`src/rtl/uart_pkg.sv`:
```
// Shared UART definitions: receiver state encoding and the parity helper used by
// both uart_tx and uart_rx.
package uart_pkg;

  typedef enum logic [2:0] {
    IDLE,
    START,
    DATA,
    PARITY,
    STOP
  } rx_state_t;

  // Widest data field the parity helper accepts; narrower words are zero-extended,
  // which leaves their XOR reduction unchanged.
  localparam int MAX_DATA_BITS = 16;

  localparam logic SYNC_IDLE_LEVEL = 1'b1;

  // Parity bit a transmitter appends: even -> ^data, odd -> ~^data.
  function automatic logic parity_bit(input logic [MAX_DATA_BITS-1:0] data,
                                      input logic                     odd);
    return (^data) ^ odd;
  endfunction

endpackage

```
`src/rtl/uart_sync2.sv`:
```
// Two-flop synchronizer for an asynchronous single-bit input; both stages reset to
// RESET_VAL so the output starts at the line's idle level.
module uart_sync2 #(
  parameter logic RESET_VAL = 1'b1
) (
  input  logic clk,
  input  logic reset,
  input  logic d,
  output logic q
);

  logic meta_q;
  logic sync_q;

  always_ff @(posedge clk or posedge reset) begin
    if (reset) begin
      meta_q <= RESET_VAL;
      sync_q <= RESET_VAL;
    end else begin
      meta_q <= d;
      sync_q <= meta_q;
    end
  end

  assign q = sync_q;

endmodule

```
`src/rtl/uart_rx.sv`:
```
// UART receiver: oversampled 8N1/8E1/8O1 frame recovery with a valid/ready byte
// output carrying parity, framing and overrun status.
module uart_rx
  import uart_pkg::*;
#(
  parameter int OVERSAMPLE = 16,
  parameter int DATA_BITS  = 8
) (
  input  logic                 clk,
  input  logic                 reset,
  input  logic                 oversample_tick,
  input  logic                 rx,
  input  logic                 parity_en,
  input  logic                 parity_odd,
  output logic                 out_valid,
  input  logic                 out_ready,
  output logic [DATA_BITS-1:0] out_data,
  output logic                 parity_err,
  output logic                 frame_err,
  output logic                 overrun,
  output logic                 busy
);

  localparam int CNT_W = $clog2(OVERSAMPLE);
  localparam int BIT_W = (DATA_BITS > 1) ? $clog2(DATA_BITS) : 1;

  localparam logic [CNT_W-1:0] MID_START = CNT_W'(OVERSAMPLE / 2 - 1);
  localparam logic [CNT_W-1:0] LAST_TICK = CNT_W'(OVERSAMPLE - 1);
  localparam logic [BIT_W-1:0] LAST_BIT  = BIT_W'(DATA_BITS - 1);

  logic rx_s;

  rx_state_t            state_q,      state_d;
  logic [CNT_W-1:0]     tick_cnt_q,   tick_cnt_d;
  logic [BIT_W-1:0]     bit_cnt_q,    bit_cnt_d;
  logic [DATA_BITS-1:0] shreg_q,      shreg_d;
  logic                 perr_q,       perr_d;
  logic                 armed_q,      armed_d;
  logic                 out_valid_q,  out_valid_d;
  logic [DATA_BITS-1:0] out_data_q,   out_data_d;
  logic                 parity_err_q, parity_err_d;
  logic                 frame_err_q,  frame_err_d;
  logic                 overrun_q,    overrun_d;

  logic last_tick;
  logic frame_done;
  logic ferr_now;

  uart_sync2 #(
    .RESET_VAL(SYNC_IDLE_LEVEL)
  ) u_sync (
    .clk  (clk),
    .reset(reset),
    .d    (rx),
    .q    (rx_s)
  );

  assign last_tick = (tick_cnt_q == LAST_TICK);

  always_ff @(posedge clk or posedge reset) begin
    if (reset) begin
      state_q      <= IDLE;
      tick_cnt_q   <= '0;
      bit_cnt_q    <= '0;
      shreg_q      <= '0;
      perr_q       <= 1'b0;
      armed_q      <= 1'b0;
      out_valid_q  <= 1'b0;
      out_data_q   <= '0;
      parity_err_q <= 1'b0;
      frame_err_q  <= 1'b0;
      overrun_q    <= 1'b0;
    end else begin
      state_q      <= state_d;
      tick_cnt_q   <= tick_cnt_d;
      bit_cnt_q    <= bit_cnt_d;
      shreg_q      <= shreg_d;
      perr_q       <= perr_d;
      armed_q      <= armed_d;
      out_valid_q  <= out_valid_d;
      out_data_q   <= out_data_d;
      parity_err_q <= parity_err_d;
      frame_err_q  <= frame_err_d;
      overrun_q    <= overrun_d;
    end
  end

  // Next state: everything advances only on oversample ticks. The tick counter
  // wraps from OVERSAMPLE-1 to 0 on its own because OVERSAMPLE is a power of two.
  always_comb begin
    state_d    = state_q;
    tick_cnt_d = tick_cnt_q;
    bit_cnt_d  = bit_cnt_q;
    shreg_d    = shreg_q;
    perr_d     = perr_q;
    armed_d    = armed_q;

    if (oversample_tick) begin
      if (rx_s) begin
        armed_d = 1'b1;
      end
      tick_cnt_d = tick_cnt_q + CNT_W'(1);

      unique case (state_q)
        IDLE: begin
          tick_cnt_d = '0;
          if (armed_q && !rx_s) begin
            state_d = START;
          end
        end
        START: begin
          if (tick_cnt_q == MID_START) begin
            tick_cnt_d = '0;
            bit_cnt_d  = '0;
            state_d    = rx_s ? IDLE : DATA;
          end
        end
        DATA: begin
          if (last_tick) begin
            shreg_d   = {rx_s, shreg_q[DATA_BITS-1:1]};
            bit_cnt_d = bit_cnt_q + BIT_W'(1);
            if (bit_cnt_q == LAST_BIT) begin
              perr_d  = 1'b0;
              state_d = parity_en ? PARITY : STOP;
            end
          end
        end
        PARITY: begin
          if (last_tick) begin
            perr_d  = rx_s ^ parity_bit(MAX_DATA_BITS'(shreg_q), parity_odd);
            state_d = STOP;
          end
        end
        STOP: begin
          // A low stop bit (break) disarms so a held-low line yields one byte only.
          if (last_tick) begin
            state_d = IDLE;
            if (!rx_s) begin
              armed_d = 1'b0;
            end
          end
        end
        default: begin
          state_d = IDLE;
        end
      endcase
    end
  end

  // Outputs: a completed frame loads unless a held byte is still unaccepted, in
  // which case the new byte is dropped and overrun pulses.
  always_comb begin
    busy         = (state_q != IDLE);
    frame_done   = oversample_tick && (state_q == STOP) && last_tick;
    ferr_now     = ~rx_s;
    out_valid_d  = out_valid_q;
    out_data_d   = out_data_q;
    parity_err_d = parity_err_q;
    frame_err_d  = frame_err_q;
    overrun_d    = 1'b0;

    if (frame_done) begin
      if (!out_valid_q || out_ready) begin
        out_valid_d  = 1'b1;
        out_data_d   = shreg_q;
        parity_err_d = perr_q;
        frame_err_d  = ferr_now;
      end else begin
        overrun_d = 1'b1;
      end
    end else if (out_valid_q && out_ready) begin
      out_valid_d = 1'b0;
    end
  end

  assign out_valid  = out_valid_q;
  assign out_data   = out_data_q;
  assign parity_err = parity_err_q;
  assign frame_err  = frame_err_q;
  assign overrun    = overrun_q;

endmodule

```
`config.mk`:
```
export PLATFORM = asap7
export DESIGN_NAME = uart_rx
export DESIGN_NICKNAME = d
export VERILOG_FILES = /design/src/rtl/uart_pkg.sv /design/src/rtl/uart_sync2.sv /design/src/rtl/uart_rx.sv
export SDC_FILE = /design/constraint.sdc
export NUM_CORES = 1
export LEC_CHECK = 0
export ABC_AREA = 1
export BUFFER_PORTS_ARGS = -buffer_cell BUFx2_ASAP7_75t_R
export CAP_MARGIN = 20
export CELL_PAD_IN_SITES_DETAIL_PLACEMENT = 1
export CELL_PAD_IN_SITES_GLOBAL_PLACEMENT = 1
export CORE_MARGIN = 0.5
export CORE_UTILIZATION = 43
export CORNER = TC
export CTS_BUF_LIST = BUFx16f_ASAP7_75t_R
export CTS_CLUSTER_DIAMETER = 20
export DETAILED_ROUTE_END_ITERATION = 10
export PLACE_DENSITY = 0.75
export SYNTH_ARGS = -nofsm -noshare
export SYNTH_HDL_FRONTEND = slang
export SYNTH_SLANG_ARGS = --single-unit
```
`constraint.sdc`:
```
# times in ps, capacitances in fF
create_clock -name clk -period 240 [get_ports clk]
set_clock_uncertainty 15 [all_clocks]
set_input_delay 72 -clock clk [delete_from_list [all_inputs] [get_ports clk]]
set_output_delay 72 -clock clk [all_outputs]
set_load 2 [all_outputs]
```
==> flow_metrics.env, run 1 <==
export IMPL_status="finished, violations left"
export IMPL_violations="setup timing"
export IMPL_synth_area_um2=28.3
export IMPL_numCtsBuffers=5
export IMPL_setup_viol=30
export IMPL_dp_cells=353
export IMPL_max_freq_ghz=3.64
export IMPL_vias_per_cell=5.48
export IMPL_start_util_pct=45.0
export IMPL_maxSlewHeadroom_pct=77.5
export IMPL_synthCells=203
export IMPL_clk_latency_ps=40
export IMPL_areaGrowthSynthToFinish_pct=44.8
export IMPL_wire_per_inst_um=1.60
export IMPL_hold_path_class="primary input to register"
export IMPL_place_gp_congestion=0.500
export IMPL_core_um2=63.0
export IMPL_hpwl_um=413
export IMPL_leakage_nw=38.8
export IMPL_cp_data_arrival_time_ps=280
export IMPL_die_y_um=9.12
export IMPL_stdcell_count=375
export IMPL_min_period_ps=274
export IMPL_cpPeakStageDelay_ps=62
export IMPL_path_class="register to register"
export IMPL_yosysWarnings=1
export IMPL_synth_top_cell_by_area="DFFASRHQNx1"
export IMPL_hold_viol=0
export IMPL_die_x_um=9.12
export IMPL_synth_area_leaders="DFFASRHQNx1 45%, NOR2x1 8.6%, OAI21x1 5.8%, NAND2x1 5.6%, INVx1 5.4%"
export IMPL_wirelength_um=600
export IMPL_powerDensity_nw_per_um2=16900
export IMPL_syn_area_per_cell_um2=0.140
export IMPL_start_kind="register"
export IMPL_drt_pass1_iter_count=3
export IMPL_ctsHtreeMaxLevel=2
export IMPL_die_area_um2=83.1
export IMPL_yosys_top_cells_count="35 x INVx1, 34 x DFFASRHQNx1, 28 x NOR2x1"
export IMPL_grt_ovfl_total=0
export IMPL_clk_path_buf_depth=2
export IMPL_cts_root_buffer="BUFx16f"
export IMPL_synth_most_common_cell="INVx1"
export IMPL_tightest_slew_ps=71.9
export IMPL_initialDrtViolationCount=36
export IMPL_cts_tree="built"
export IMPL_num_vias=2056
export IMPL_n_fill_cell=487
export IMPL_ant_nets=0
export IMPL_drc=0
export IMPL_grt_pass1_vias=2062
export IMPL_grtUsageTotal_pct=9.84
export IMPL_grt_max_degree=23
export IMPL_ys_seq_elements=34
export IMPL_clkTransAtPathRegs_ps=11
export IMPL_layout_nets=323
export IMPL_worst_slack_ps=-34.5
export IMPL_synth_top_area_share_pct=45.5
export IMPL_yosys_cell_types_count=26
export IMPL_ys_seq_area_share_pct=45.5
export IMPL_ir_drop_v=0.00505
export IMPL_rsz0062_at_grt="yes"
export IMPL_n_antenna_cell=0
export IMPL_cpMaxStageDelayCell="DFFASRHQNx1"
export IMPL_ys_async_sr_fraction_pct=100
export IMPL_holdWs_ps=20.2
export IMPL_drive_gt1_share_pct=44.2
export IMPL_drv_slew=0
export IMPL_cts_hold_buf=0
export IMPL_dominantRegCellSynth="DFFASRHQNx1"
export IMPL_path_cells="BUFx3 -> INVx2 -> AND3x1 -> BUFx6f -> BUFx3 -> AOI22x1 -> NAND2x1 -> OAI21x1 -> NAND2x1"
export IMPL_num_io_pins=20
export IMPL_max_cap_violations=0
export IMPL_cp_data_required_time_ps=246
export IMPL_grt_pass1_wl_um=965
export IMPL_clkSinkCount=34
export IMPL_crit_path_end_kind="register"
export IMPL_period_share_pct=114
export IMPL_row_count=29
export IMPL_io_buffers=19
export IMPL_crit_fanout=6
==> repair_timing <==
item                       4_1_cts  5_1_grt
resized for setup               24        8
setup buffers                   10        2
cloned                           2        0
setup endpoints to repair       26       31
pin swaps                       21       10
==> cell families after synthesis <==
group	count (synthesis)	share of synthesized area (%)
and+or+nand+nor	70	23.4
AOI/OAI and AO/OA	46	17.7
buffers and inverters	43	8.18
DFF	34	45.5
xor gates and xnor gates	9	5.10
other	1	0.154
==> per-layer routing <==
metal  vias up  routed length, µm  part of all wire [%]  track usage (%)
M3          79                333                    56             22.1
M2        1145                219                    37             20.9
M7           -                  0                     0                0
M4          11                 37                   6.2             2.06
M1         821                  -                     -                -
M5           0                 10                   1.7             2.36
M6           0                  0                     0                0
==> critical path, delay by kind of cell (launching register included) <==
family          cells  cell delay, ps
buf+inv             4              80
simple gates        3              68
flops               1              62
compound gates      2              27
==> report_power, final <==
group,switching [mW],internal [mW],leakage (nW)
logic,0.152,0.159,30.4
clock network,0.0789,0.149,2.84
registers,0.0124,0.141,5.53
==> cell usage in the layout (no fill, tap or decap), drive strengths merged <==
cell / Yosys / final
OA21: 7 / 7
OAI21: 14 / 14
BUF: 6 / 82
NAND2: 20 / 22
TIEHI: 1 / 34
AOI21: 6 / 6
AO22: 1 / 1
OAI22: 1 / 1
XOR2: 6 / 6
INV: 37 / 40
AND3: 10 / 10
DFFASRHQN: 34 / 34
NAND3: 3 / 3
AO21: 16 / 16
NOR2: 30 / 30
OR3: 1 / 1
AND2: 6 / 6
XNOR2: 3 / 3
AOI22: 1 / 1
==> final cells by class <==
cell class	instances	area, µm²	share of cell area, %
Timing Repair Buffer	77	7.12	17.3
Inverter	37	1.78	4.34
Clock inverter	3	0.248	0.604
Sequential cell	34	12.9	31.4
Tap cell	58	1.69	4.12
Multi-Input combinational cell	127	14.2	34.6
Tie cell	34	1.49	3.63
Clock buffer	5	1.60	3.91
==> state kept, by name, indices dropped and copies added, names as in the netlist, 3 cells and up <==
register,cells
shreg_q,8
tick_cnt_q,4
bit_cnt_q,3
out_data,8
state_q,3
==> stage by stage <==
stage	setup WS [ps]	setup TNS (ps)	power, mW	instance area, µm²	utilization [%]
after global routing	-42.8	-742	0.712	41.0	65.1
after global placement	-26.2	-388	0.385	36.6	58.0
after CTS	-28.5	-316	0.674	40.5	64.3
after detailed placement	-28.5	-485	0.388	36.6	58.0
final	-34.5	-528	0.692	41.0	65.1
after floorplan	-32.1	-578	0.307	30.0	-
==> worst paths after layout <==
| kind | depth (start not counted) | slack [ps] | start | endpoint |
|---|---|---|---|---|
| worst max-delay path | 9 | -34 | state_q[1] | state_q[1] |
| worst min-delay path | 1 | 20 | rx | u_sync.meta_q |
| worst max register to register | 9 | -34 | state_q[1] | state_q[1] |
| worst min register to register | 1 | 34 | u_sync.meta_q | u_sync.q |
| max in group asynchronous | 3 | 131 | reset | u_sync.meta_q |
| min in group asynchronous | 3 | 46 | reset | state_q[2] |
(Power assumes the default switching activity.)
==> run 2, diff against run 1 <==
- CORE_UTILIZATION: 43 -> 48
- PLACE_DENSITY: 0.75 -> 0.79
- clock period: 240 -> 280 ps (I/O delays scaled with it)
==> run 2 against run 1 <==
The flow still finishes with violations (setup timing). Via count down 5.8%. Largest cell class unchanged. Power is 27% lower. Hold slack better by 10 ps. Worst setup slack better by 25 ps. Critical endpoint is now busy. Combinational power fell by 42%. Clock-buffer cell count unchanged. Cell count down 9.3%.
==> flow_metrics.env, run 2 (same netlist as run 1, synthesis figures left out) <==
export IMPL_num_io_pins=20
export IMPL_wl_m2_um=213
export IMPL_row_count=28
export IMPL_crit_fanout=3
export IMPL_io_buffers=19
export IMPL_hold_viol=0
export IMPL_stdcell_count=340
export IMPL_tns_ps=-9.78
export IMPL_cts_tree="built"
export IMPL_min_period_ps=290
export IMPL_setup_viol=1
export IMPL_r2r_cells=7
export IMPL_violations="setup timing"
export IMPL_min_to="u_sync.meta_q"
export IMPL_die_x_um=8.68
export IMPL_num_vias=1937
export IMPL_clk_latency_ps=41
export IMPL_ir_drop_v=0.00452
export IMPL_maxSlewHeadroom_pct=69.8
export IMPL_hpwl_um=416
export IMPL_start_kind="register"
export IMPL_whs_path_depth=1
export IMPL_initialDrtViolationCount=10
export IMPL_route_m4_wl_um=32
export IMPL_timing_rr_start="state_q[2]"
export IMPL_cp_data_required_time_ps=181
export IMPL_regToRegEndpoint="state_q[0]"
export IMPL_final_core_utilization_pct=63.4
export IMPL_grt_ovfl_total=0
export IMPL_crit_path_end_kind="primary output"
export IMPL_grt_max_degree=22
export IMPL_worst_slack_ps=-9.78
export IMPL_leakage_nw=29.9
export IMPL_powerDensity_nw_per_um2=13800
export IMPL_drt_pass1_iter_count=3
export IMPL_clkSinkCount=34
export IMPL_start_util_pct=49.2
export IMPL_ant_nets=0
export IMPL_wire_per_inst_um=1.59
export IMPL_max_freq_ghz=3.45
export IMPL_rsz0062_at_grt="yes"
export IMPL_core_um2=57.6
export IMPL_cts_root_buffer="BUFx16f"
export IMPL_grtUsageTotal_pct=9.39
export IMPL_ctsHtreeMaxLevel=2
export IMPL_grt_pass1_vias=1890
export IMPL_n_fill_cell=449
export IMPL_period_share_pct=103
export IMPL_register_area_um2=12.9
export IMPL_status="finished, violations left"
export IMPL_die_area_um2=75.4
export IMPL_cts_hold_buf=0
export IMPL_layout_common_cells="36 x INVx1, 34 x DFFASRHQNx1, 34 x TIEHIx1"
export IMPL_drive_gt1_share_pct=32.0
export IMPL_tightest_slew_ps=96.5
export IMPL_clkTransAtPathRegs_ps=10
export IMPL_wirelength_um=542
export IMPL_place_gp_congestion=0.505
export IMPL_holdWs_ps=30.6
export IMPL_grt_pass1_wl_um=876
export IMPL_multiInputGateArea_um2=13.3
export IMPL_path_class="register to primary output"
export IMPL_cp_data_arrival_time_ps=191
export IMPL_areaGrowthSynthToFinish_pct=28.9
export IMPL_hold_path_class="primary input to register"
export IMPL_reg2reg_slack_ps=2
export IMPL_clk_path_buf_depth=2
export IMPL_drv_slew=0
export IMPL_power_total_uw=503
export IMPL_dp_cells=328
export IMPL_n_antenna_cell=0
export IMPL_drc=0
export IMPL_hold_start="rx"
export IMPL_vias_per_cell=5.70
export IMPL_layout_nets=290
export IMPL_max_cap_violations=0
export IMPL_final_common_cell="INVx1"
export IMPL_wl_m3_um=284
export IMPL_numCtsBuffers=5
export IMPL_die_y_um=8.68
[run 2: per-layer routing]
metal  vias to the layer above  share of wire (%)  GRT usage [%]
M7                           -                  0              0
M6                           0                  0              0
M5                           0                2.0           2.49
M4                          12                5.9           2.60
M3                          76                 52           19.4
M2                        1095                 39           21.3
M1                         754                  -              -
[run 2: worst max path at each step]
stage	from	to	slack [ps]	cells past startpoint
after floorplan	state_q[1]	bit_cnt_q[0]	3	8
after global placement	state_q[2]	state_q[0]	7	7
after detailed placement	oversample_tick	parity_err	0.9	6
after CTS	state_q[1]	busy	-9	4
after global routing	state_q[1]	busy	-15	4
final	state_q[1]	busy	-10	4
[run 2: final cells by class]
type | count | share of cell area [%]
Clock buffer | 5 | 4.39
Clock inverter | 3 | 0.439
Inverter | 37 | 4.59
Multi-Input combinational cell | 126 | 36.5
Sequential cell | 34 | 35.3
Tap cell | 56 | 4.47
Tie cell | 34 | 4.07
Timing Repair Buffer | 45 | 10.2
[run 2: worst max-delay path: stages (launching register included)]
cell and delay, ps:
DFFASRHQNx1 67, BUFx3 28, AND3x4 29, INVx3 9
BUFx6f 16
[run 2: repair_timing]
action / in CTS / in global routing
setup buffers: 2 / 1
cloned: 0 / 1
pin swaps: 0 / 2
endpoints found under the setup margin: 1 / 14
resized for setup: 6 / 1
[run 2: per-stage QoR]
step                      setup slack, ps  area (µm²)
after floorplan                      2.94        29.8
after global placement               6.57        34.1
after detailed placement            0.924        34.1
after CTS                           -9.30        36.3
after global routing                -15.2        36.5
final                               -9.78        36.5
[run 2: report_power, final]
group,leakage [nW],internal (mW),switching (mW)
Sequential,5.53,0.121,0.0151
Combinational,21.7,0.0787,0.102
Clock,2.69,0.126,0.0616
==> run 3, diff against run 2 <==
--- a/config.mk
+++ b/config.mk
@@ -21,2 +21,3 @@
 export SYNTH_HDL_FRONTEND = slang
 export SYNTH_SLANG_ARGS = --single-unit
+export TNS_END_PERCENT = 50
--- a/constraint.sdc
+++ b/constraint.sdc
@@ -4,3 +4,3 @@
 set_input_delay 84 -clock clk [delete_from_list [all_inputs] [get_ports clk]]
 set_output_delay 84 -clock clk [all_outputs]
-set_load 2 [all_outputs]
+set_load 0.5 [all_outputs]
==> run 3 against run 2 <==
The run now ends clean. Sequential share of layout area hardly changed. Critical path type unchanged. Cell count is 0.59% lower. Hold slack better by 1.5 ps. Die area stayed put. Power is 2.5% higher. Global-route usage is 0.50 points lower. First-iteration DRC count is 10% lower.
==> flow_metrics.env, run 3 (same netlist as run 1, synthesis figures left out) <==
export IMPL_core_um2=57.6
export IMPL_num_io_pins=20
export IMPL_cp_data_arrival_time_ps=181
export IMPL_rsz0062_at_grt="yes"
export IMPL_r2r_cells=8
export IMPL_drive_gt1_share_pct=33.0
export IMPL_power_frac_comb_pct=37.3
export IMPL_vias_per_cell=5.64
export IMPL_clk_latency_ps=40
export IMPL_min_period_ps=280
export IMPL_row_count=28
export IMPL_hold_path_class="primary input to register"
export IMPL_leakage_nw=29.7
export IMPL_period_share_pct=99.9
export IMPL_ir_drop_v=0.00380
export IMPL_internal_power_uw=334
export IMPL_whs_path_depth=1
export IMPL_dp_worst_setup_slack_ps=6.03
export IMPL_powerDensity_nw_per_um2=14100
export IMPL_path_class="register to primary output"
export IMPL_grt_max_degree=14
export IMPL_layout_nets=288
export IMPL_die_area_um2=75.4
export IMPL_wl_m3_um=272
export IMPL_max_freq_ghz=3.58
export IMPL_place_gp_congestion=0.497
export IMPL_start_kind="register"
export IMPL_die_x_um=8.68
export IMPL_grtUsageTotal_pct=8.90
export IMPL_layout_common_cells="34 x DFFASRHQNx1, 34 x TIEHIx1, 33 x INVx1"
export IMPL_wl_m2_um=202
export IMPL_ctsHtreeMaxLevel=2
export IMPL_cts_tree="built"
export IMPL_worst_slack_ps=0.385
export IMPL_die_y_um=8.68
export IMPL_wire_per_inst_um=1.51
export IMPL_areaGrowthSynthToFinish_pct=29.0
export IMPL_cts_root_buffer="BUFx16f"
export IMPL_wirelength_um=511
export IMPL_grt_pass1_vias=1797
export IMPL_stdcell_count=338
export IMPL_status="finished clean"
export IMPL_route_m4_wl_um=26
export IMPL_grt_pass1_wl_um=844
export IMPL_n_antenna_cell=0
export IMPL_drt_pass1_iter_count=3
export IMPL_clkTransAtPathRegs_ps=10
export IMPL_io_buffers=19
export IMPL_drv_slew=0
export IMPL_start_util_pct=49.2
export IMPL_clkSinkCount=34
export IMPL_drc=0
export IMPL_clock_power_share_pct=36.7
export IMPL_p_switching_uw=182
export IMPL_grt_ovfl_total=0
export IMPL_dp_cells=322
export IMPL_tightest_slew_ps=122
export IMPL_initialDrtViolationCount=9
export IMPL_crit_fanout=4
export IMPL_netSwitchingFraction_pct=35.2
export IMPL_setup_viol=0
export IMPL_crit_path_end_kind="primary output"
export IMPL_p_seq_share_pct=26.0
export IMPL_n_fill_cell=442
export IMPL_cp_data_required_time_ps=181
export IMPL_max_cap_violations=0
export IMPL_ant_nets=0
export IMPL_top_layer_used="M5"
export IMPL_numCtsBuffers=5
export IMPL_clk_path_buf_depth=2
export IMPL_hpwl_um=384
export IMPL_num_vias=1906
export IMPL_hold_viol=0
export IMPL_maxSlewHeadroom_pct=61.9
export IMPL_holdWs_ps=32.1
## run 3: cell type report
| class | count | area [µm²] | area share, % |
|---|---|---|---|
| Timing Repair Buffer | 42 | 3.53 | 9.66 |
| Inverter | 37 | 1.69 | 4.63 |
| Clock buffer | 5 | 1.60 | 4.39 |
| Clock inverter | 3 | 0.204 | 0.559 |
| Sequential cell | 34 | 12.9 | 35.3 |
| Tap cell | 56 | 1.63 | 4.47 |
| Multi-Input combinational cell | 127 | 13.5 | 37.0 |
| Tie cell | 34 | 1.49 | 4.07 |
## run 3: power by group through the flow
stage | sequential (mW) | clock, mW | combinational [mW]
2_1_floorplan | 0.139 | 0 | 0.119
3_3_place_gp | 0.135 | 0 | 0.159
3_5_place_dp | 0.136 | 0 | 0.161
4_1_cts | 0.134 | 0.190 | 0.173
5_1_grt | 0.135 | 0.194 | 0.202
6_report | 0.134 | 0.189 | 0.193
## run 3: worst paths after layout
check                              start  slack [ps]            end
max reg2reg                   state_q[1]          10    out_data[7]
min in group asynchronous          reset          56        overrun
min reg2reg                u_sync.meta_q          32       u_sync.q
max                           state_q[2]         0.4           busy
max in group asynchronous          reset         118     shreg_q[7]
min                                   rx          32  u_sync.meta_q
## run 3: layer usage
metal	GRT usage, %	vias to the layer above
M1	-	751
M2	20.2	1078
M3	18.2	63
M4	2.71	14
M5	2.32	0
M6	0	0
M7	0	-
## run 3: metrics by stage
| step | TNS (ps) | util, % | instance area (µm²) | power, mW |
|---|---|---|---|---|
| global placement | 0 | 58.6 | 33.7 | 0.294 |
| CTS | -2.97 | 62.6 | 36.0 | 0.497 |
| floorplan | 0 | - | 29.8 | 0.258 |
| global route | -5.33 | 63.5 | 36.5 | 0.532 |
| finish | 0 | 63.5 | 36.5 | 0.516 |
| detailed placement | 0 | 58.6 | 33.7 | 0.296 |
## run 3: critical path, stage by stage (launching register included)
cell and delay, ps:
DFFASRHQNx1 59, BUFx3 25, AND3x4 31, INVx3 9
BUFx3 16
## run 3: repair_timing
item	in CTS	in global routing
hold buffers	0	0
pin swaps	1	4
setup buffers	3	3
endpoints found under the setup margin	1	12
resized for setup	3	6
cloned	1	1
